## src/rtl/octavo_io_write_arbiter.sv

```systemverilog
`default_nettype none
// ============================================================================
// octavo_io_write_arbiter : round-robin merge of CPU write ports onto one sink
// Rev 1.0
// ============================================================================
module octavo_io_write_arbiter #(
   parameter int WORD_WIDTH    = 36,
   parameter int IO_PORT_COUNT = 8,
   parameter int PORT_ID_WIDTH = 3
) (
   input  logic                                clock,
   input  logic                                reset,
   input  logic [IO_PORT_COUNT-1:0]            io_wren,
   input  logic [IO_PORT_COUNT*WORD_WIDTH-1:0] io_write_data,
   output logic [IO_PORT_COUNT-1:0]            io_write_EF,
   output logic                                out_valid,
   input  logic                                out_ready,
   output logic [WORD_WIDTH-1:0]               out_data,
   output logic [PORT_ID_WIDTH-1:0]            out_port,
   output logic [IO_PORT_COUNT-1:0]            overflow
);

   typedef enum logic [0:0] {
      S_EMPTY = 1'b0,
      S_FULL  = 1'b1
   } out_state_t;

   localparam logic [PORT_ID_WIDTH-1:0] c_LAST_PORT = PORT_ID_WIDTH'(IO_PORT_COUNT - 1);

   out_state_t                 state_q, state_d;
   logic [IO_PORT_COUNT-1:0]   full_q, full_d;
   logic [IO_PORT_COUNT-1:0]   ovf_q, ovf_d;
   logic [WORD_WIDTH-1:0]      slot_q [IO_PORT_COUNT];
   logic [WORD_WIDTH-1:0]      slot_d [IO_PORT_COUNT];
   logic [WORD_WIDTH-1:0]      data_q, data_d;
   logic [PORT_ID_WIDTH-1:0]   port_q, port_d;
   logic [PORT_ID_WIDTH-1:0]   rr_q, rr_d;

   logic                       w_gnt_en;
   logic                       w_gnt_found;
   logic                       w_grant;
   logic [PORT_ID_WIDTH-1:0]   w_gnt_idx;

   always_comb begin
      w_gnt_en    = (state_q == S_EMPTY) || out_ready;
      w_gnt_found = 1'b0;
      w_gnt_idx   = '0;
      // Two passes give the cyclic search: first rr_q..top, then 0..rr_q-1.
      for (int i = 0; i < IO_PORT_COUNT; i++) begin
         if (!w_gnt_found && full_q[i] && (PORT_ID_WIDTH'(i) >= rr_q)) begin
            w_gnt_found = 1'b1;
            w_gnt_idx   = PORT_ID_WIDTH'(i);
         end
      end
      for (int i = 0; i < IO_PORT_COUNT; i++) begin
         if (!w_gnt_found && full_q[i] && (PORT_ID_WIDTH'(i) < rr_q)) begin
            w_gnt_found = 1'b1;
            w_gnt_idx   = PORT_ID_WIDTH'(i);
         end
      end
      w_grant = w_gnt_en && w_gnt_found;
   end

   always_comb begin
      state_d = state_q;
      full_d  = full_q;
      ovf_d   = ovf_q;
      slot_d  = slot_q;
      data_d  = data_q;
      port_d  = port_q;
      rr_d    = rr_q;

      if (w_grant) begin
         state_d           = S_FULL;
         data_d            = slot_q[w_gnt_idx];
         port_d            = w_gnt_idx;
         rr_d              = (w_gnt_idx == c_LAST_PORT) ? '0 : w_gnt_idx + 1'b1;
         full_d[w_gnt_idx] = 1'b0;
      end else if ((state_q == S_FULL) && out_ready) begin
         state_d = S_EMPTY;
      end

      // A slot being granted this cycle may be refilled without overflow.
      for (int i = 0; i < IO_PORT_COUNT; i++) begin
         if (io_wren[i]) begin
            if (!full_q[i] || (w_grant && (w_gnt_idx == PORT_ID_WIDTH'(i)))) begin
               slot_d[i] = io_write_data[i*WORD_WIDTH +: WORD_WIDTH];
               full_d[i] = 1'b1;
            end else begin
               ovf_d[i] = 1'b1;
            end
         end
      end
   end

   always_ff @(posedge clock) begin
      if (reset) begin
         state_q <= S_EMPTY;
         full_q  <= '0;
         ovf_q   <= '0;
         data_q  <= '0;
         port_q  <= '0;
         rr_q    <= '0;
         for (int i = 0; i < IO_PORT_COUNT; i++) begin
            slot_q[i] <= '0;
         end
      end else begin
         state_q <= state_d;
         full_q  <= full_d;
         ovf_q   <= ovf_d;
         data_q  <= data_d;
         port_q  <= port_d;
         rr_q    <= rr_d;
         for (int i = 0; i < IO_PORT_COUNT; i++) begin
            slot_q[i] <= slot_d[i];
         end
      end
   end

   assign io_write_EF = full_q;
   assign out_valid   = (state_q == S_FULL);
   assign out_data    = data_q;
   assign out_port    = port_q;
   assign overflow    = ovf_q;

endmodule
`default_nettype wire
```

## config.mk

```make
export PLATFORM = ihp-sg13g2
export DESIGN_NAME = octavo_io_write_arbiter
export DESIGN_NICKNAME = d
export VERILOG_FILES = /design/src/rtl/octavo_io_write_arbiter.sv
export SDC_FILE = /design/constraint.sdc
export NUM_CORES = 1
export LEC_CHECK = 0
export ABC_AREA = 1
export BUFFER_PORTS_ARGS = -buffer_cell sg13g2_buf_4
export CORE_MARGIN = 20
export CORE_UTILIZATION = 52
export DETAILED_ROUTE_END_ITERATION = 10
export GPL_ROUTABILITY_DRIVEN = 1
export PLACE_DENSITY_LB_ADDON = 0.25
export SLEW_MARGIN = 15
export SYNTH_ARGS = -nofsm -noshare
export SYNTH_HDL_FRONTEND = slang
export SYNTH_SLANG_ARGS = --single-unit
```

## constraint.sdc

```tcl
create_clock -name clock -period 1.7 [get_ports clock]
set_input_delay 0 -clock clock [delete_from_list [all_inputs] [get_ports clock]]
set_output_delay 0 -clock clock [all_outputs]
set_load 0.1 [all_outputs]
```

## ihp-sg13g2_excerpts/config.mk

```make
# Excerpt of ihp-sg13g2/config.mk
# The design's config.mk overrides what is set with ?=.
export DONT_USE_CELLS += \
sg13g2_lgcp_1 \
sg13g2_sighold \
sg13g2_slgcp_1 \
sg13g2_dfrbp_2
export IO_PLACER_V ?= Metal2
export IO_PLACER_H ?= Metal3
export CORE_MARGIN ?= 17.5
export PLACE_DENSITY ?= 0.65
export MIN_ROUTING_LAYER    ?= Metal2
export MAX_ROUTING_LAYER    ?= Metal5
```

## ihp-sg13g2_excerpts/tech.lef

```lef
# Excerpt of ihp-sg13g2/lef/sg13g2_tech.lef
LAYER Metal1
  TYPE ROUTING ;
  DIRECTION HORIZONTAL ;
  PITCH 0.42 ;
  WIDTH 0.16 ;
END Metal1
LAYER Metal2
  TYPE ROUTING ;
  DIRECTION VERTICAL ;
  PITCH 0.48 ;
  WIDTH 0.20 ;
END Metal2
LAYER Metal3
  TYPE ROUTING ;
  DIRECTION HORIZONTAL ;
  PITCH 0.42 ;
  WIDTH 0.20 ;
END Metal3
LAYER Metal4
  TYPE ROUTING ;
  DIRECTION VERTICAL ;
  PITCH 0.48 ;
  WIDTH 0.20 ;
END Metal4
LAYER Metal5
  TYPE ROUTING ;
  DIRECTION HORIZONTAL ;
  PITCH 0.42 ;
  WIDTH 0.20 ;
END Metal5
# Excerpt of ihp-sg13g2/lef/sg13g2_stdcell.lef
SITE CoreSite
  CLASS CORE ;
  SIZE 0.48 BY 3.78 ;
END CoreSite
```

## ihp-sg13g2_excerpts/setRC.tcl

```tcl
# Excerpt of ihp-sg13g2/setRC.tcl
# Resistance in kohm and capacitance in pF, per um of wire. Final timing uses extracted values instead.
set_layer_rc -layer Metal2 -resistance 2.53519E-03 -capacitance 1.69121E-04
set_layer_rc -layer Metal3 -resistance 1.54329E-03 -capacitance 1.82832E-04
set_layer_rc -layer Metal4 -resistance 6.31424E-04 -capacitance 1.66454E-04
set_layer_rc -layer Metal5 -resistance 6.84051E-04 -capacitance 8.57431E-05
set_wire_rc -signal -resistance 2.07259E-03 -capacitance 1.73072E-04
set_wire_rc -clock -resistance 2.48603E-03 -capacitance 1.44812E-04
```

## ihp-sg13g2_excerpts/cells.lib

```liberty
/* An excerpt, not the whole library; the values are those that the flow read. It holds, for a
   selection of cell families, the type with the most total area after synthesis (run 1). It also
   covers part of the worst setup path after synthesis (run 1). Delay tables are given for some arcs
   of that path, cut to the rows and columns near its slews and loads. The other tables are samples,
   cut to their first index points. Everything else is left out. */
/* ihp-sg13g2/lib/sg13g2_stdcell_typ_1p20V_25C.lib */
library (sg13g2_stdcell_typ_1p20V_25C) {
  delay_model : table_lookup;
  capacitive_load_unit (1,pf);
  leakage_power_unit : "1pW";
  time_unit : "1ns";
  voltage_unit : "1V";
  input_threshold_pct_fall : 50;
  input_threshold_pct_rise : 50;
  nom_temperature : 25;
  nom_voltage : 1.2;
  output_threshold_pct_fall : 50;
  output_threshold_pct_rise : 50;
  slew_lower_threshold_pct_fall : 20;
  slew_lower_threshold_pct_rise : 20;
  slew_upper_threshold_pct_fall : 80;
  slew_upper_threshold_pct_rise : 80;
  operating_conditions (sg13g2_stdcell_typ_1p20V_25C) {
    process : 1;
    temperature : 25;
    voltage : 1.2;
  }
  lu_table_template (TIMING_DELAY_7x7ds1) {
    variable_1 : input_net_transition;
    variable_2 : total_output_net_capacitance;
  }
  power_lut_template (passive_POWER_7x1ds1) {
    variable_1 : input_transition_time;
  }
  cell (sg13g2_a21oi_1) {
    area : 9.072;
    cell_leakage_power : 114.477;
    pin (Y) {
      direction : "output";
      function : "!((A1*A2)+B1)";
      max_capacitance : 0.3;
    }
    pin (A1) {
      direction : "input";
      capacitance : 0.00301392;
    }
    pin (A2) {
      direction : "input";
      capacitance : 0.00304949;
    }
    pin (B1) {
      direction : "input";
      capacitance : 0.00287829;
    }
  }
  cell (sg13g2_buf_2) {
    area : 9.072;
    pin (X) {
      direction : "output";
      function : "A";
      max_capacitance : 0.6;
      timing () {
        related_pin : "A";
        timing_sense : positive_unate;
        timing_type : combinational;
        cell_rise (TIMING_DELAY_7x7ds1) {
          index_1 ("0.0186, 0.0966, 0.174, 0.3294, 0.6408");
          index_2 ("0.001, 0.0468");
          values ( \
            "0.0560683, 0.126202", \
            "0.0935084, 0.164723", \
            "0.117733, 0.190429", \
            "0.152792, 0.229717", \
            "0.200937, 0.287749" \
          );
        }
      }
    }
    pin (A) {
      direction : "input";
      capacitance : 0.00261926;
    }
  }
  cell (sg13g2_dfrbpq_1) {
    area : 48.9888;
    cell_leakage_power : 510.516;
    pin (Q) {
      direction : "output";
      function : "IQ";
      max_capacitance : 0.3;
      timing () {
        related_pin : "CLK";
        timing_sense : non_unate;
        timing_type : rising_edge;
        cell_rise (TIMING_DELAY_7x7ds1) {
          index_1 ("0.0186, 0.0966");
          index_2 ("0.0648, 0.108, 0.18");
          values ( \
            "0.336742, 0.456284, 0.655461", \
            "0.374646, 0.494267, 0.693571" \
          );
        }
      }
    }
    pin (CLK) {
      direction : "input";
      capacitance : 0.00276968;
      internal_power () {
        rise_power (passive_POWER_7x1ds1) {
          index_1 ("0.0186, 0.0966, 0.174");
          values ( \
            "0.0110468, 0.0106605, 0.0106869" \
          );
        }
      }
    }
    pin (D) {
      direction : "input";
      capacitance : 0.00141962;
    }
    pin (RESET_B) {
      direction : "input";
      capacitance : 0.00508666;
    }
    ff (IQ,IQN) {
      clear : "RESET_B'";
      clocked_on : "CLK";
      next_state : "D";
    }
  }
  cell (sg13g2_inv_2) {
    area : 7.2576;
    pin (Y) {
      direction : "output";
      function : "!(A)";
      max_capacitance : 0.6;
      timing () {
        related_pin : "A";
        timing_sense : negative_unate;
        timing_type : combinational;
        cell_fall (TIMING_DELAY_7x7ds1) {
          index_1 ("0.0186, 0.0966, 0.174");
          index_2 ("0.001, 0.0468");
          values ( \
            "0.0173028, 0.0716669", \
            "0.0342181, 0.117249", \
            "0.0429622, 0.15119" \
          );
        }
      }
    }
    pin (A) {
      direction : "input";
      capacitance : 0.00567488;
    }
  }
  cell (sg13g2_nand2_1) {
    area : 7.2576;
    cell_leakage_power : 81.2456;
    pin (Y) {
      direction : "output";
      function : "!(A*B)";
      max_capacitance : 0.3;
    }
    pin (A) {
      direction : "input";
      capacitance : 0.00288593;
    }
    pin (B) {
      direction : "input";
      capacitance : 0.00297812;
    }
  }
  cell (sg13g2_nand2_2) {
    area : 10.8864;
    pin (Y) {
      direction : "output";
      function : "!(A*B)";
      max_capacitance : 0.6;
      timing () {
        related_pin : "A";
        timing_sense : negative_unate;
        timing_type : combinational;
        cell_rise (TIMING_DELAY_7x7ds1) {
          index_1 ("0.0186, 0.0966, 0.174");
          index_2 ("0.001, 0.0468");
          values ( \
            "0.0204448, 0.0866931", \
            "0.0389719, 0.129352", \
            "0.0479238, 0.162963" \
          );
        }
      }
    }
    pin (A) {
      direction : "input";
      capacitance : 0.00559162;
    }
    pin (B) {
      direction : "input";
      capacitance : 0.00571313;
    }
  }
  cell (sg13g2_nand3_1) {
    area : 9.072;
    pin (Y) {
      direction : "output";
      function : "!(A*B*C)";
      max_capacitance : 0.3;
      timing () {
        related_pin : "A";
        timing_sense : negative_unate;
        timing_type : combinational;
        cell_fall (TIMING_DELAY_7x7ds1) {
          index_1 ("0.0186, 0.0966");
          index_2 ("0.001, 0.0234");
          values ( \
            "0.0439296, 0.180243", \
            "0.0694206, 0.217081" \
          );
        }
      }
    }
    pin (A) {
      direction : "input";
      capacitance : 0.00287977;
    }
    pin (B) {
      direction : "input";
      capacitance : 0.00300949;
    }
    pin (C) {
      direction : "input";
      capacitance : 0.00297917;
    }
  }
  cell (sg13g2_nor2b_2) {
    area : 12.7008;
    pin (Y) {
      direction : "output";
      function : "!(A+!B_N)";
      max_capacitance : 0.6;
      timing () {
        related_pin : "A";
        timing_sense : negative_unate;
        timing_type : combinational;
        cell_fall (TIMING_DELAY_7x7ds1) {
          index_1 ("0.0186, 0.0966");
          index_2 ("0.001, 0.0468");
          values ( \
            "0.0200522, 0.0762119", \
            "0.0392955, 0.122412" \
          );
        }
      }
    }
    pin (A) {
      direction : "input";
      capacitance : 0.00567165;
    }
    pin (B_N) {
      direction : "input";
      capacitance : 0.00268047;
    }
  }
}
```

After elaboration in Yosys (flattened, before gate mapping):

Cells that the tools add are included.

* output and inout bits: 56
* input bits: 299
* logic and storage cells: 200
* bits in registers: 347

* $add $sub $neg: 1
* mux-type cells: 54
* equality and inequality tests: 7
* reduce and logical (&&, ||, !) cells: 88
* bitwise operators: 12
* $lt $le $gt $ge: 17

Operator list (count)
* 36-bit binary-select mux with 3-bit select: 1
* 36-bit two-way mux: 2
* 1-bit logical AND: 39
* 3-bit two-way mux: 13
* 1-bit two-way mux: 35
* 2-bit AND reduction: 16
* 1-bit zero test: 22
* 3-bit equality test, second input constant: 4
* 3-bit greater-or-equal comparator, first input constant: 3
* 1-bit logical OR: 9
* 3-bit < comparator, first input constant: 3
* 1-bit NOT: 9
* 8-bit AND: 1
* 8-bit two-way mux: 1
* 8-bit NOT: 1
* 3-bit by 2-bit equality test with 1-bit output, second input constant: 2
* 1-bit by 3-bit greater-or-equal comparator with 1-bit output, first input constant: 2
* 2-bit by 3-bit greater-or-equal comparator with 1-bit output, first input constant: 2
* 1-bit by 3-bit < comparator with 1-bit output, first input constant: 2
* 2-bit by 3-bit < comparator with 1-bit output, first input constant: 2
* 4-bit greater-or-equal comparator, second input constant: 1
* 3-bit by 4-bit < comparator with 1-bit output, second input constant: 1
* 3-bit NOT with 4-bit output: 1
* 3-bit by 1-bit adder with 3-bit output, second input constant: 1
* other kinds (6): 6

Longest topological paths before layout:

Gate-level depths: netlist (run 1).

* depth after elaboration: 67
* depth in mapped cells: 20
* mapped depth without buffers: 16

Worst setup path after synthesis (run 1):

No wires, ideal clock.

* path type: flip-flop to flip-flop
* from: register full_q[2] (netlist: io_write_EF[2])
* to: register slot_q[79] in the netlist's numbering
* arrival time: 1.916 ns
* path buffers: 6
* clock period less this slack: 2.034 ns
* stages on the path, launching flop included: 20
* library setup time: 0.118 ns
* slack: -0.334 ns
* data required time: 1.582 ns
* cells stage by stage: dfrbpq_1 -> buf_2 -> nand3_1 -> nand2_2 -> nor3_2 -> nand3_1 -> nor2b_2 -> nor2b_1 -> buf_2 -> inv_2 -> buf_8 -> nor2_2 -> buf_8 -> nand3_1 -> nand2_2 -> buf_8 -> buf_16 -> nand3b_1 -> nand2_1 -> nor2_1

* word-level cells in the longest chain between the ends: 54
* elaborated cells between the ends (all ways): 68
* those cells by class: eq/ne (1); mux (26); reduce/logical (41)

Ends and longest elaborated chain
* start: declaration: line 31 `logic [IO_PORT_COUNT-1:0] full_q, full_d;`
* start signal: assignment: line 109 `full_q <= full_d;`
* 1-bit logical AND (2 in series): line 50 `if (!w_gnt_found && full_q[i] && (PORT_ID_WIDTH'(i) >= rr_q)) begin`
* 1-bit two-way mux: line 50
* 1-bit zero test: line 50
* 1-bit logical AND (2 in series): line 50
* 1-bit two-way mux: line 50
* 1-bit zero test: line 50
* 1-bit logical AND (2 in series): line 50
* 1-bit two-way mux: line 50
* (+34 left out)
* 1-bit two-way mux: line 56 `if (!w_gnt_found && full_q[i] && (PORT_ID_WIDTH'(i) < rr_q)) begin`
* 1-bit zero test: line 56
* 1-bit logical AND (2 in series): line 56
* 3-bit two-way mux or 1-bit two-way mux (tied branches): line 56
* 3-bit equality test or 1-bit logical AND (tied branches): line 86, 61
* 1-bit logical AND *: line 86 `if (!full_q[i] || (w_grant && (w_gnt_idx == PORT_ID_WIDTH'(i)))) begin`
* 1-bit logical OR *: line 86
* 2-bit AND reduction (no line) *
* end signal: indexed assignment: line 115 `slot_q[i] <= slot_d[i];`
* end: declaration: line 33 `logic [WORD_WIDTH-1:0] slot_q [IO_PORT_COUNT];`

Mark *: on every way between the ends. The rest lies on a longest branch, timed or not.
A chain may end at the register's enable or synchronous reset.

Worst setup path after layout (run 1):

* from: register rr_q[2]
* to: register data_q[19] (netlist: out_data[19])

* word-level cells in the longest chain between the ends: 62
* elaborated cells between the ends (all ways): 90
* those cells by class: order compare (14); mux (32); bitwise (1); reduce/logical (43)

Ends and longest elaborated chain
* start: declaration: line 37 `logic [PORT_ID_WIDTH-1:0] rr_q, rr_d;`
* start signal: assignment: line 113 `rr_q <= rr_d;`
* 1-bit by 3-bit greater-or-equal comparator with 1-bit output: line 50
* 1-bit logical AND: line 50
* 1-bit two-way mux: line 50
* 1-bit zero test: line 50
* 1-bit logical AND (2 in series): line 50
* 1-bit two-way mux: line 50
* 1-bit zero test: line 50
* 1-bit logical AND (2 in series): line 50
* (+41 left out)
* 1-bit logical AND (2 in series): line 56
* 1-bit two-way mux: line 56
* 1-bit zero test: line 56
* 1-bit logical AND (2 in series): line 56
* 3-bit two-way mux: line 56
* 3-bit NOT with 4-bit output (not written as such): line 75 `data_d = slot_q[w_gnt_idx];`
* 36-bit binary-select mux with 3-bit select: line 75
* 36-bit two-way mux (not written as such) (2 in series): line 75
* end signal: assignment: line 111 `data_q <= data_d;`
* end: declaration: line 35 `logic [WORD_WIDTH-1:0] data_q, data_d;`

Several ways; a longest one is shown, not always the timed one. The select of a mux whose other input is x is not followed.

Use of the excerpt's cells after synthesis (run 1):

Cells by type
* dfrbpq_1: count 347, total area 16999.1 um2
* nand2_1: count 498, total area 3614.3 um2
* a21oi_1: count 316, total area 2866.8 um2
* nand3_1: count 246, total area 2231.7 um2
* buf_2: count 33, total area 299.4 um2
* nand2_2: count 9, total area 98.0 um2
* inv_2: count 2, total area 14.5 um2
* nor2b_2: count 1, total area 12.7 um2
* other types (19): count 836, total area 8086.7 um2
* total: count 2288, total area 34223.1 um2

Slew, load and delay along the worst setup path after synthesis (run 1):

No wires, ideal clock.

* path type: flip-flop to flip-flop
* launch clock arrival: 0.0000 ns

Arc by arc
* dfrbpq_1: pins CLK->Q, edges rise->rise, slew at the input 0.0000 ns, load 0.1027 pF, arc delay 0.4325 ns, output arrival 0.4325 ns
* buf_2: pins A->X, edges rise->rise, slew at the input 0.4209 ns, load 0.0267 pF, arc delay 0.2118 ns, output arrival 0.6442 ns
* nand3_1: pins C->Y, edges rise->fall, slew at the input 0.0762 ns, load 0.0084 pF, arc delay 0.1220 ns, output arrival 0.7662 ns
* nand2_2: pins A->Y, edges fall->rise, slew at the input 0.0950 ns, load 0.0087 pF, arc delay 0.0538 ns, output arrival 0.8200 ns
* nor3_2: pins C->Y, edges rise->fall, slew at the input 0.0425 ns, load 0.0057 pF, arc delay 0.0347 ns, output arrival 0.8547 ns
* nand3_1: pins A->Y, edges fall->rise, slew at the input 0.0336 ns, load 0.0173 pF, arc delay 0.0793 ns, output arrival 0.9340 ns
* nor2b_2: pins A->Y, edges rise->fall, slew at the input 0.0906 ns, load 0.0028 pF, arc delay 0.0411 ns, output arrival 0.9751 ns
* nor2b_1: pins A->Y, edges fall->rise, slew at the input 0.0258 ns, load 0.0027 pF, arc delay 0.0474 ns, output arrival 1.0225 ns
* buf_2: pins A->X, edges rise->rise, slew at the input 0.0425 ns, load 0.0202 pF, arc delay 0.0971 ns, output arrival 1.1196 ns
* inv_2: pins A->Y, edges rise->fall, slew at the input 0.0531 ns, load 0.0143 pF, arc delay 0.0442 ns, output arrival 1.1638 ns
* buf_8: pins A->X, edges fall->fall, slew at the input 0.0334 ns, load 0.0298 pF, arc delay 0.0803 ns, output arrival 1.2441 ns
* nor2_2: pins A->Y, edges fall->rise, slew at the input 0.0272 ns, load 0.0118 pF, arc delay 0.0746 ns, output arrival 1.3187 ns
* buf_8: pins A->X, edges rise->rise, slew at the input 0.0681 ns, load 0.0291 pF, arc delay 0.0910 ns, output arrival 1.4097 ns
* nand3_1: pins A->Y, edges rise->fall, slew at the input 0.0301 ns, load 0.0142 pF, arc delay 0.1291 ns, output arrival 1.5388 ns
* nand2_2: pins A->Y, edges fall->rise, slew at the input 0.1400 ns, load 0.0087 pF, arc delay 0.0615 ns, output arrival 1.6003 ns
* buf_8: pins A->X, edges rise->rise, slew at the input 0.0497 ns, load 0.0736 pF, arc delay 0.0995 ns, output arrival 1.6998 ns
* buf_16: pins A->X, edges rise->rise, slew at the input 0.0505 ns, load 0.0308 pF, arc delay 0.0773 ns, output arrival 1.7771 ns
* nand3b_1: pins B->Y, edges rise->fall, slew at the input 0.0231 ns, load 0.0028 pF, arc delay 0.0689 ns, output arrival 1.8461 ns
* nand2_1: pins A->Y, edges fall->rise, slew at the input 0.0595 ns, load 0.0030 pF, arc delay 0.0404 ns, output arrival 1.8865 ns
* nor2_1: pins B->Y, edges rise->fall, slew at the input 0.0415 ns, load 0.0014 pF, arc delay 0.0293 ns, output arrival 1.9158 ns

* arrival time: 1.9158 ns
* data required time: 1.5819 ns
* slack: -0.3339 ns

==> run summary, run 1 <==
* complete, but fails checks — result of the run
* setup timing — violations in the final reports
* 0.861 — Slew headroom
* 486 MHz — f_max
* 0 — final max-slew violation count
* 1 — number of warnings issued by yosys
* 3904 — final net count
* 354 — PortBufs
* 0.00882 ns — Setup Skew
* buf_8 — root buffer cell
* 47800 um — total length of routed Metal3 wires
* flip-flop — Worst setup SP type
* 9 — largest net degree at the start of global routing
* 347 — Clock Sink Count
* 0.497 — area share of the largest cell type after synthesis
* -0.416 ns — setup slack at placement
* 0.107 — share of the synthesized area in compound gates (AO/OA/AOI/OAI)
* 33.2 um — drt wl/cell
* 13500 um — wire length on Metal4
* nand2_1 — most numerous cell in the Yosys netlist
* 0.574 — routability-driven placement congestion ratio
* 2.06 ns — clock period minus worst slack
* true — RSZ-0062 raised after global routing
* 43700 sq um — area of placed instances
* 5 — First-pass DRT Iterations
* 0 — max-fanout violation count
* 34200 sq um — post-synth design cell area
* 58300 um — Metal2 Wirelength
* 0.0106 V — maximum VDD drop
* 2.26 ns — CP Data Arrival Time
* 1.21 — period utilization
* flip-flop to flip-flop — critical setup path kind
* 0 — antenna violations before repair
* 27 — number of distinct library cells after synthesis
* dfrbpq_1 — predominant post-synthesis flop cell
* 0.160 — aggregate global-route resource usage
* 344 — final setup violation count
* 0 — number of well taps
* 0.03 ns — clock transition time at the flip-flop clock pins of the worst setup and hold paths
* 53 — CTS Buf Count
* 355 — IO Pins
* 0.33 ns — worst-skew pair later-pin latency
* simple AND/OR/NAND/NOR gates — main combinational cell family by area after synthesis
* 1260 nW — leakage component of the power
* 0.283 — share of layout cells above drive strength 1
* 20866 — number of global-route vias before repair
* 0 — DRC viols
* 15.0 sq um — Post-Synthesis Mean Instance Area
* 1.91 ns — Crit path required time
* 0.349 ns — transition time at the pin with the least slew margin
* dfrbpq_1 (50%), nand2_1 (11%), a21oi_1 (8.4%) — cells taking the most area after synthesis
* 0 — final global-route overflow total
* 60.2% — growth of design area from synthesis to finish
* 297 um — die height
* 517 nW/um^2 — ratio of total power to cell area
* 347 — number of synthesized register bits
* 3 — number of buffers on the longest clock path
* 0 — xor-xnor portion of the synthesized cell area
* 0 — fraction of synthesized area in multiplexers
* primary input to flip-flop — hold crit path type
* -0.356 ns — final critical-path setup slack
* 3 — count of H-tree levels built during CTS
* 21886 — total via count after detailed routing
* 77600 um — hpwl dp
* 0 — number of routed nets with antenna violations
* 0.306 — share of synthesized cell area in and, or, nand and nor gates
* nand2_1 (498), dfrbpq_1 (347), a21oi_1 (316) — commonest cells in the synthesized netlist
* 64900 sq um — Core Region
* 297 um — width of the die
* 67 — std cell rows
* done — clock tree from TritonCTS
* flip-flop — Critical Path End Type
* 0.527 — effective utilization at floorplan
* 120000 um — Routed WL
* 6.07 — post-DR vias/cell
* 8 — largest driver fanout on the critical path
* 1846 — initial detailed-routing violation count
* 0.497 — proportion of synthesized chip area in sequential cells
* 0 — Max Cap Violations
* 87900 sq um — die area
* dfrbpq_1 — dominant cell type by area after synthesis
* 0 — Hold Fails Final Rpt
* 2288 — number of instances in the synthesized netlist
* 0 — antenna diode count
* 161000 um — first-pass GRT wire length
* 54800 sq um — post-route design area
timing repair:
item / in CTS / in global routing
hold buffers: 298 / 0
hold endpoints to repair: 303 / 0
setup endpoints to repair: 335 / 344
setup buffers: 21 / 47
resized for setup: 176 / 372
pin swaps: 39 / 87
worst max-delay path, stage by stage, from the launching register on:
cell      delay [ns]
dfrbpq_2        0.22
nand2_1         0.11
inv_1           0.06
a21oi_2         0.05
nor2_2          0.07
nand3_1         0.11
buf_2           0.12
nor3_2          0.21
a21oi_2         0.17
buf_8           0.12
buf_1           0.09
buf_8           0.08
buf_16          0.07
buf_16          0.07
buf_8           0.09
o21ai_1         0.15
nand2b_1        0.12
nor2b_1         0.05
routing by layer:
layer	GRT usage	up-vias	share of wire
Metal1	-	10088	-
Metal2	0.394	10256	0.49
Metal3	0.235	1519	0.40
Metal4	0.0303	23	0.11
Metal5	0	-	0.0017
layout by cell type, fill, tap and decap left out, drive strengths merged, types with 74 or more instances in the layout:
master | netlist | final
inv | 74 | 74
o21ai | 78 | 78
nand2 | 507 | 507
nor2 | 276 | 276
nand3 | 246 | 246
buf | 207 | 883
dlygate4sd3 | 0 | 298
nand3b | 108 | 108
tiehi | 1 | 347
a21oi | 320 | 320
dfrbpq | 347 | 347
nor2b | 97 | 97
kinds of logic after synthesis:
kind of cell | Yosys count
other cells | 1
simple gates | 1258
buf+inv | 281
compound gates | 401
flops | 347
area by class of cell:
| type | count | area (sq um) |
|---|---|---|
| inverters | 74 | 421 |
| tie cells | 347 | 2520 |
| flip-flops and latches | 347 | 17000 |
| repair buffers | 1123 | 17000 |
| fillers | 2020 | 10100 |
| multi-input cells | 1659 | 15500 |
| clock buffers | 58 | 2430 |
report_power, final:
group | switching [mW] | internal, mW
sequential | 0.422 | 12.1
clock | 2.56 | 4.55
combinational | 4.82 | 3.89
total | 7.79 | 20.6
state kept, by name, summed over array words and instances, names as in the netlist:
register / flops
slot_q: 288
out_data: 36
overflow: 8
out_port: 3
out_valid: 1
rr_q: 3
io_write_EF: 8
path summary, 6_finish.rpt:
check | startpoint | to | slack, ns | depth (start not counted)
worst min-delay path | io_wren[2] | slot_q[185] | 0.03 | 4
worst max register to register | rr_q[2] | out_data[19] | -0.36 | 17
worst min register to register | slot_q[35] | slot_q[35] | 0.29 | 2
worst max-delay path | rr_q[2] | out_data[19] | -0.36 | 17
stage by stage:
| step | util | std cells | power (mW) | setup TNS, ns | hold WS [ns] |
|---|---|---|---|---|---|
| floorplan | - | 2634 | 16.5 | -12.96 | 0.108 |
| global route | 0.845 | 3608 | 29.1 | -118.25 | 0.0182 |
| finish | 0.845 | 3608 | 28.4 | -86.79 | 0.0339 |
| global placement | 0.673 | 3189 | 18.8 | -51.44 | 0.180 |
| CTS | 0.802 | 3568 | 26.9 | -26.03 | 0.00866 |
| detailed placement | 0.673 | 3192 | 19.0 | -78.03 | 0.184 |
No activity file was read; power rests on OpenSTA's default activity.
==> run 2: changes to the inputs <==
==> constraint.sdc (replaced) <==
create_clock -name clock -period 1.7 [get_ports clock]
set_input_delay 0 -clock clock [delete_from_list [all_inputs] [get_ports clock]]
set_output_delay 0 -clock clock [all_outputs]
set_load 0.01 [all_outputs]
==> run summary, run 2 (synthesized netlist as in run 1, its figures left out) <==
* 0.170 — aggregate global-route resource usage, was 0.160
* 21479 — number of global-route vias before repair, was 20866
* 6.30 — post-DR vias/cell, was 6.07
* 0.0586 ns — Final Hold Slack, was 0.0339 ns
* 0.0139 ns — Setup Skew, was 0.00882 ns
* 35.3 um — drt wl/cell, was 33.2 um
* 1.89 ns — Crit path required time, was 1.91 ns
* 0.316 — share of layout cells above drive strength 1, was 0.283
* 0 — Hold Fails Final Rpt, unchanged
* primary input to flip-flop — hold crit path type, unchanged
* 297 um — die height, unchanged
* 297 um — width of the die, unchanged
* 87900 sq um — die area, unchanged
* 0.0222 V — maximum VDD drop, was 0.0106 V
* 0.527 — effective utilization at floorplan, unchanged
* 0.34 ns — worst-skew pair later-pin latency, was 0.33 ns
* buf_8 — root buffer cell, unchanged
* 0 — antenna diode count, unchanged
* buf_4 (378), tiehi (347), dfrbpq_1 (343) — commonest cells after routing, fill and taps aside, was buf_4 (379), nand2_1 (365), tiehi (347)
* 1.25 — period utilization, was 1.21
* 2.12 ns — clock period minus worst slack, was 2.06 ns
* 0 — final global-route overflow total, unchanged
* 77100 um — hpwl dp, was 77600 um
* 0 — DRC viols, unchanged
* setup timing — violations in the final reports, unchanged
* 0 — max-fanout violation count, unchanged
* flip-flop to flip-flop — critical setup path kind, unchanged
* 3 — number of buffers on the longest clock path, unchanged
* 0.03 ns — clock transition time at the flip-flop clock pins of the worst setup and hold paths, about the same
* 471 MHz — f_max, was 486 MHz
* 5 — First-pass DRT Iterations, unchanged
* 17700 um — wire length on Metal4, was 13500 um
* 17000 sq um — FF/Latch Area, about the same
* 0.300 ns — transition time at the pin with the least slew margin, was 0.349 ns
* buf_4 — most common library cell in the layout ignoring fill and taps, unchanged
* 53 — CTS Buf Count, unchanged
* 2628 — initial detailed-routing violation count, was 1846
* complete, but fails checks — result of the run, unchanged
* 0 — Max Cap Violations, unchanged
* 3929 — final net count, was 3904
* 1834 — fill cell total of the finished layout, was 2020
* 0 — number of routed nets with antenna violations, unchanged
* 28.5 mW — Final Power, was 28.4 mW
* 67 — std cell rows, unchanged
* 0 — final max-slew violation count, unchanged
* 0.881 — Slew headroom, was 0.861
* 3 — count of H-tree levels built during CTS, unchanged
* 16000 sq um — area used by multi-input combinational logic, was 15500 sq um
* 509 nW/um^2 — ratio of total power to cell area, was 517 nW/um^2
* 60800 um — Metal2 Wirelength, was 58300 um
* 171000 um — first-pass GRT wire length, was 161000 um
* 342 — final setup violation count, was 344
* 9 — largest net degree at the start of global routing, unchanged
* 49400 um — total length of routed Metal3 wires, was 47800 um
* 354 — PortBufs, unchanged
* 0 — number of well taps, unchanged
* 128000 um — Routed WL, was 120000 um
* true — RSZ-0062 raised after global routing, unchanged
* 22902 — total via count after detailed routing, was 21886
* done — clock tree from TritonCTS, unchanged
* 63.7% — growth of design area from synthesis to finish, was 60.2%
* 64900 sq um — Core Region, unchanged
* 8 — largest driver fanout on the critical path, unchanged
* 288 — number of flip-flops under the largest register name, unchanged
* 0.863 — final cell utilization of the core, was 0.845
* 347 — Clock Sink Count, unchanged
* 0.577 — routability-driven placement congestion ratio, was 0.574
* flip-flop — Worst setup SP type, unchanged
* 0 — antenna violations before repair, unchanged
* 355 — IO Pins, unchanged
* 2.32 ns — CP Data Arrival Time, was 2.26 ns
* 1230 nW — leakage component of the power, was 1260 nW
* flip-flop — Critical Path End Type, unchanged
* -0.424 ns — final critical-path setup slack, was -0.356 ns
* slot_q — register with the most flip-flops, unchanged
## run 2: worst max-delay path, cell delays in order, from the launching register on
cell and delay [ns]:
dfrbpq_1 0.25, inv_1 0.09, a21oi_2 0.11, nor2_2 0.06
buf_1 0.07, nand3_1 0.06, nand2_1 0.09, nor2b_2 0.07
nand2_2 0.07, buf_1 0.08, nor2_2 0.09, nand3_1 0.19
nand2_2 0.13, buf_1 0.10, buf_1 0.10, buf_8 0.10
buf_4 0.11, nand3_1 0.10, a21oi_1 0.10
## run 2: path summary, 6_finish.rpt
path	startpoint	to	slack, ns	cells past startpoint
setup / recovery	io_write_EF[5]	slot_q[142]	-0.42	18
hold / removal	io_wren[0]	slot_q[276]	0.06	5
setup reg to reg	io_write_EF[5]	slot_q[142]	-0.42	18
hold reg to reg	slot_q[34]	slot_q[34]	0.29	2
## run 2: layer usage
| metal | up-vias | part of all wire | track usage |
|---|---|---|---|
| Metal1 | 10148 | - | - |
| Metal2 | 10707 | 0.47 | 0.432 |
| Metal3 | 1988 | 0.38 | 0.239 |
| Metal4 | 59 | 0.14 | 0.0320 |
| Metal5 | - | 0.0025 | 0 |
## run 2: through the flow
| stage | instance area (sq um) | TNS, ns | worst slack [ns] | instances |
|---|---|---|---|---|
| after floorplan | 36700 | 0 | 0.0173 | 2634 |
| after global placement | 43700 | -32.47 | -0.253 | 3180 |
| after detailed placement | 43700 | -59.97 | -0.347 | 3184 |
| after CTS | 53900 | -27.69 | -0.146 | 3609 |
| after global routing | 56000 | -115.47 | -0.588 | 3633 |
| final | 56000 | -73.06 | -0.424 | 3633 |
## run 2: report_power, final
group          total, mW  switching, mW  internal, mW
sequential          12.6          0.422          12.1
clock               7.14           2.59          4.55
combinational       8.83           4.47          4.36
total               28.5           7.48          21.0
## run 2: timing repair
| item | 4_1_cts | 5_1_grt |
|---|---|---|
| endpoints found under the setup margin | 335 | 345 |
| hold buffers | 297 | 0 |
| gates resized for setup | 380 | 349 |
| endpoints found under the hold margin | 300 | 0 |
| cloned | 0 | 0 |
| pin swaps | 120 | 79 |
| setup buffers | 72 | 38 |
## run 2: area by class of cell
class,instances,area share
timing repair buffer,1148,0.316
sequential,347,0.304
multi-input combinational,1659,0.285
tie,347,0.0450
clock buffer,58,0.0435
inverter,74,0.00732
==> run 3: changes to the inputs <==
--- a/config.mk
+++ b/config.mk
@@ -8,7 +8,7 @@
 export ABC_AREA = 1
 export BUFFER_PORTS_ARGS = -buffer_cell sg13g2_buf_4
 export CORE_MARGIN = 20
-export CORE_UTILIZATION = 52
+export CORE_UTILIZATION = 57
 export DETAILED_ROUTE_END_ITERATION = 10
 export GPL_ROUTABILITY_DRIVEN = 1
 export PLACE_DENSITY_LB_ADDON = 0.25
==> constraint.sdc (replaced) <==
create_clock -name clock -period 2.16 [get_ports clock]
set_input_delay 0 -clock clock [delete_from_list [all_inputs] [get_ports clock]]
set_output_delay 0 -clock clock [all_outputs]
set_load 0.01 [all_outputs]
==> run summary, run 3 (synthesized netlist as in run 1, its figures left out) <==
* completed — result of the run, was complete, but fails checks
* 355 — IO Pins, unchanged
* 0.417 ns — transition time at the pin with the least slew margin, was 0.300 ns
* 2.13 ns — clock period minus worst slack, was 2.12 ns
* 403 nW/um^2 — ratio of total power to cell area, was 509 nW/um^2
* 0.171 — aggregate global-route resource usage, was 0.170
* dfrbpq_2 — crit path max-delay cell type, was dfrbpq_1
* simple AND/OR/NAND/NOR gates — kind of cell with the highest combined delay on the critical path, unchanged
* 0 — antenna violations before repair, unchanged
* 2060 — fill cell total of the finished layout, was 1834
* 59200 sq um — Core Region, was 64900 sq um
* flip-flop — Critical Path End Type, unchanged
* nand2_1 — most common library cell in the layout ignoring fill and taps, was buf_4
* 74600 um — hpwl dp, was 77100 um
* 0.00946 ns — Setup Skew, was 0.0139 ns
* 0 ns — Total Neg Setup Slack, was -73.06 ns
* true — RSZ-0062 raised after global routing, unchanged
* 0.834 — Slew headroom, was 0.881
* flip-flop to flip-flop — critical setup path kind, unchanged
* 285 um — die height, was 297 um
* rr_q[2] — startpoint of the most critical setup path, was io_write_EF[5]
* 3771 — final net count, was 3929
* 81200 sq um — die area, was 87900 sq um
* buf_8 — root buffer cell, unchanged
* 6.03 — post-DR vias/cell, was 6.30
* 3 — number of buffers on the longest clock path, unchanged
* done — clock tree from TritonCTS, unchanged
* io_write_data[247] — hold path startpoint, was io_wren[0]
* primary input to flip-flop — hold crit path type, unchanged
* 0.03 ns — clock transition time at the flip-flop clock pins of the worst setup and hold paths, about the same
* 0 — max-fanout violation count, unchanged
* 0 — final max-slew violation count, unchanged
* 157000 um — first-pass GRT wire length, was 171000 um
* 0.578 — effective utilization at floorplan, was 0.527
* 0 — Hold Fails Final Rpt, unchanged
* 471 MHz — f_max, about the same
* 347 — Clock Sink Count, unchanged
* 0 — number of well taps, unchanged
* flip-flop — Worst setup SP type, unchanged
* 0.837 — final cell utilization of the core, was 0.863
* 288 — number of flip-flops under the largest register name, unchanged
* 20943 — total via count after detailed routing, was 22902
* slot_q — register with the most flip-flops, unchanged
* 2.34 ns — Crit path required time, was 1.89 ns
* 0.0122 V — maximum VDD drop, was 0.0222 V
* 53 — CTS Buf Count, unchanged
* 0.21 ns — Slowest Stage Delay on Critical Path, was 0.25 ns
* 0 — Max Cap Violations, unchanged
* 5 — First-pass DRT Iterations, unchanged
* 285 um — width of the die, was 297 um
* 110000 um — Routed WL, was 128000 um
* nand2_1 (487), buf_4 (374), tiehi (347) — commonest cells after routing, fill and taps aside, was buf_4 (378), tiehi (347), dfrbpq_1 (343)
* 64 — std cell rows, was 67
* 9 — largest net degree at the start of global routing, unchanged
* 0.32 ns — worst-skew pair later-pin latency, was 0.34 ns
* 0 — final global-route overflow total, unchanged
* 0 — DRC viols, unchanged
* 0.984 — period utilization, was 1.25
* 0 — antenna diode count, unchanged
* 0 — final setup violation count, was 342
* 31.6 um — drt wl/cell, was 35.3 um
* 20221 — number of global-route vias before repair, was 21479
* 7 — largest driver fanout on the critical path, was 8
* 354 — PortBufs, unchanged
* nand3_1 > buf_1 > a21oi_1 > o21ai_1 > nand2_1 > nor2b_1 > inv_2 > nor2_2 > nand3_1 > nand2_2 > buf_4 > buf_1 > nand3_1 > a21oi_2 — CP cell instances, was inv_1 > a21oi_2 > nor2_2 > buf_1 > nand3_1 > nand2_1 > nor2b_2 > nand2_2 > buf_1 > nor2_2 > nand3_1 > nand2_2 > buf_1 > buf_1 > buf_8 > buf_4 > nand3_1 > a21oi_1
* nand3_1 — cell seen most often among critical-path stages, was buf_1
* 0.244 ns — Final Hold Slack, was 0.0586 ns
* 0 — number of routed nets with antenna violations, unchanged
* 1837 — initial detailed-routing violation count, was 2628
* 2.31 ns — CP Data Arrival Time, was 2.32 ns
* 0.596 — routability-driven placement congestion ratio, was 0.577
* 4 — Crit path buffers/inverters, was 7
* 20.0 mW — Final Power, was 28.5 mW
* 3 — count of H-tree levels built during CTS, unchanged
* 1070 nW — leakage component of the power, was 1230 nW
* 44.9% — growth of design area from synthesis to finish, was 63.7%
* rr_q[2] — r2r startpoint, was io_write_EF[5]
* 0.163 — share of layout cells above drive strength 1, was 0.316
-- run 3: what timing repair did --
item                                    CTS  global route
pin swaps                                 0            18
endpoints found under the hold margin   299             2
endpoints found under the setup margin   35           292
gates resized for setup                   6            81
gates cloned                              0             0
setup buffers                             1            18
hold buffers                            300             1
-- run 3: final cells by class --
cell class	instances	area, sq um	share of cell area
tie cells	347	2520	0.0508
flip-flops and latches	347	17000	0.343
clock buffers	58	2430	0.0491
inverters	74	406	0.00820
repair buffers	990	13000	0.263
multi-input cells	1659	14200	0.286
-- run 3: power by group --
part | internal, mW | switching (mW)
Combinational | 1.87 | 2.71
Clock | 3.58 | 1.99
Sequential | 9.55 | 0.290
Total | 15.0 | 4.99
-- run 3: final timing paths --
check / to / slack [ns] / cells after the start
worst max-delay path: slot_q[126] / 0.03 / 14
worst min-delay path: slot_q[67] / 0.24 / 4
worst max register to register: slot_q[126] / 0.03 / 14
worst min register to register: slot_q[31] / 0.30 / 2
-- run 3: layer usage --
layer | track usage | vias up | routed length (um)
Metal1 | - | 9791 | -
Metal2 | 0.428 | 9710 | 52800
Metal3 | 0.243 | 1419 | 44200
Metal4 | 0.0380 | 23 | 12900
Metal5 | 0 | - | 138
-- run 3: worst min-delay path, stage by stage --
cell           delay (ns)
dlygate4sd3_1        0.36
buf_4                0.08
nand3_1              0.04
a21oi_1              0.05
-- run 3: metrics by stage --
| stage | area, sq um | setup WS (ns) | std cells |
|---|---|---|---|
| after detailed placement | 41800 | -0.0410 | 3097 |
| after floorplan | 36700 | 0.477 | 2634 |
| after CTS | 49200 | 0.0120 | 3456 |
| final | 49600 | 0.0346 | 3475 |
| after global routing | 49600 | -0.0711 | 3475 |
| after global placement | 41800 | 0.0798 | 3097 |
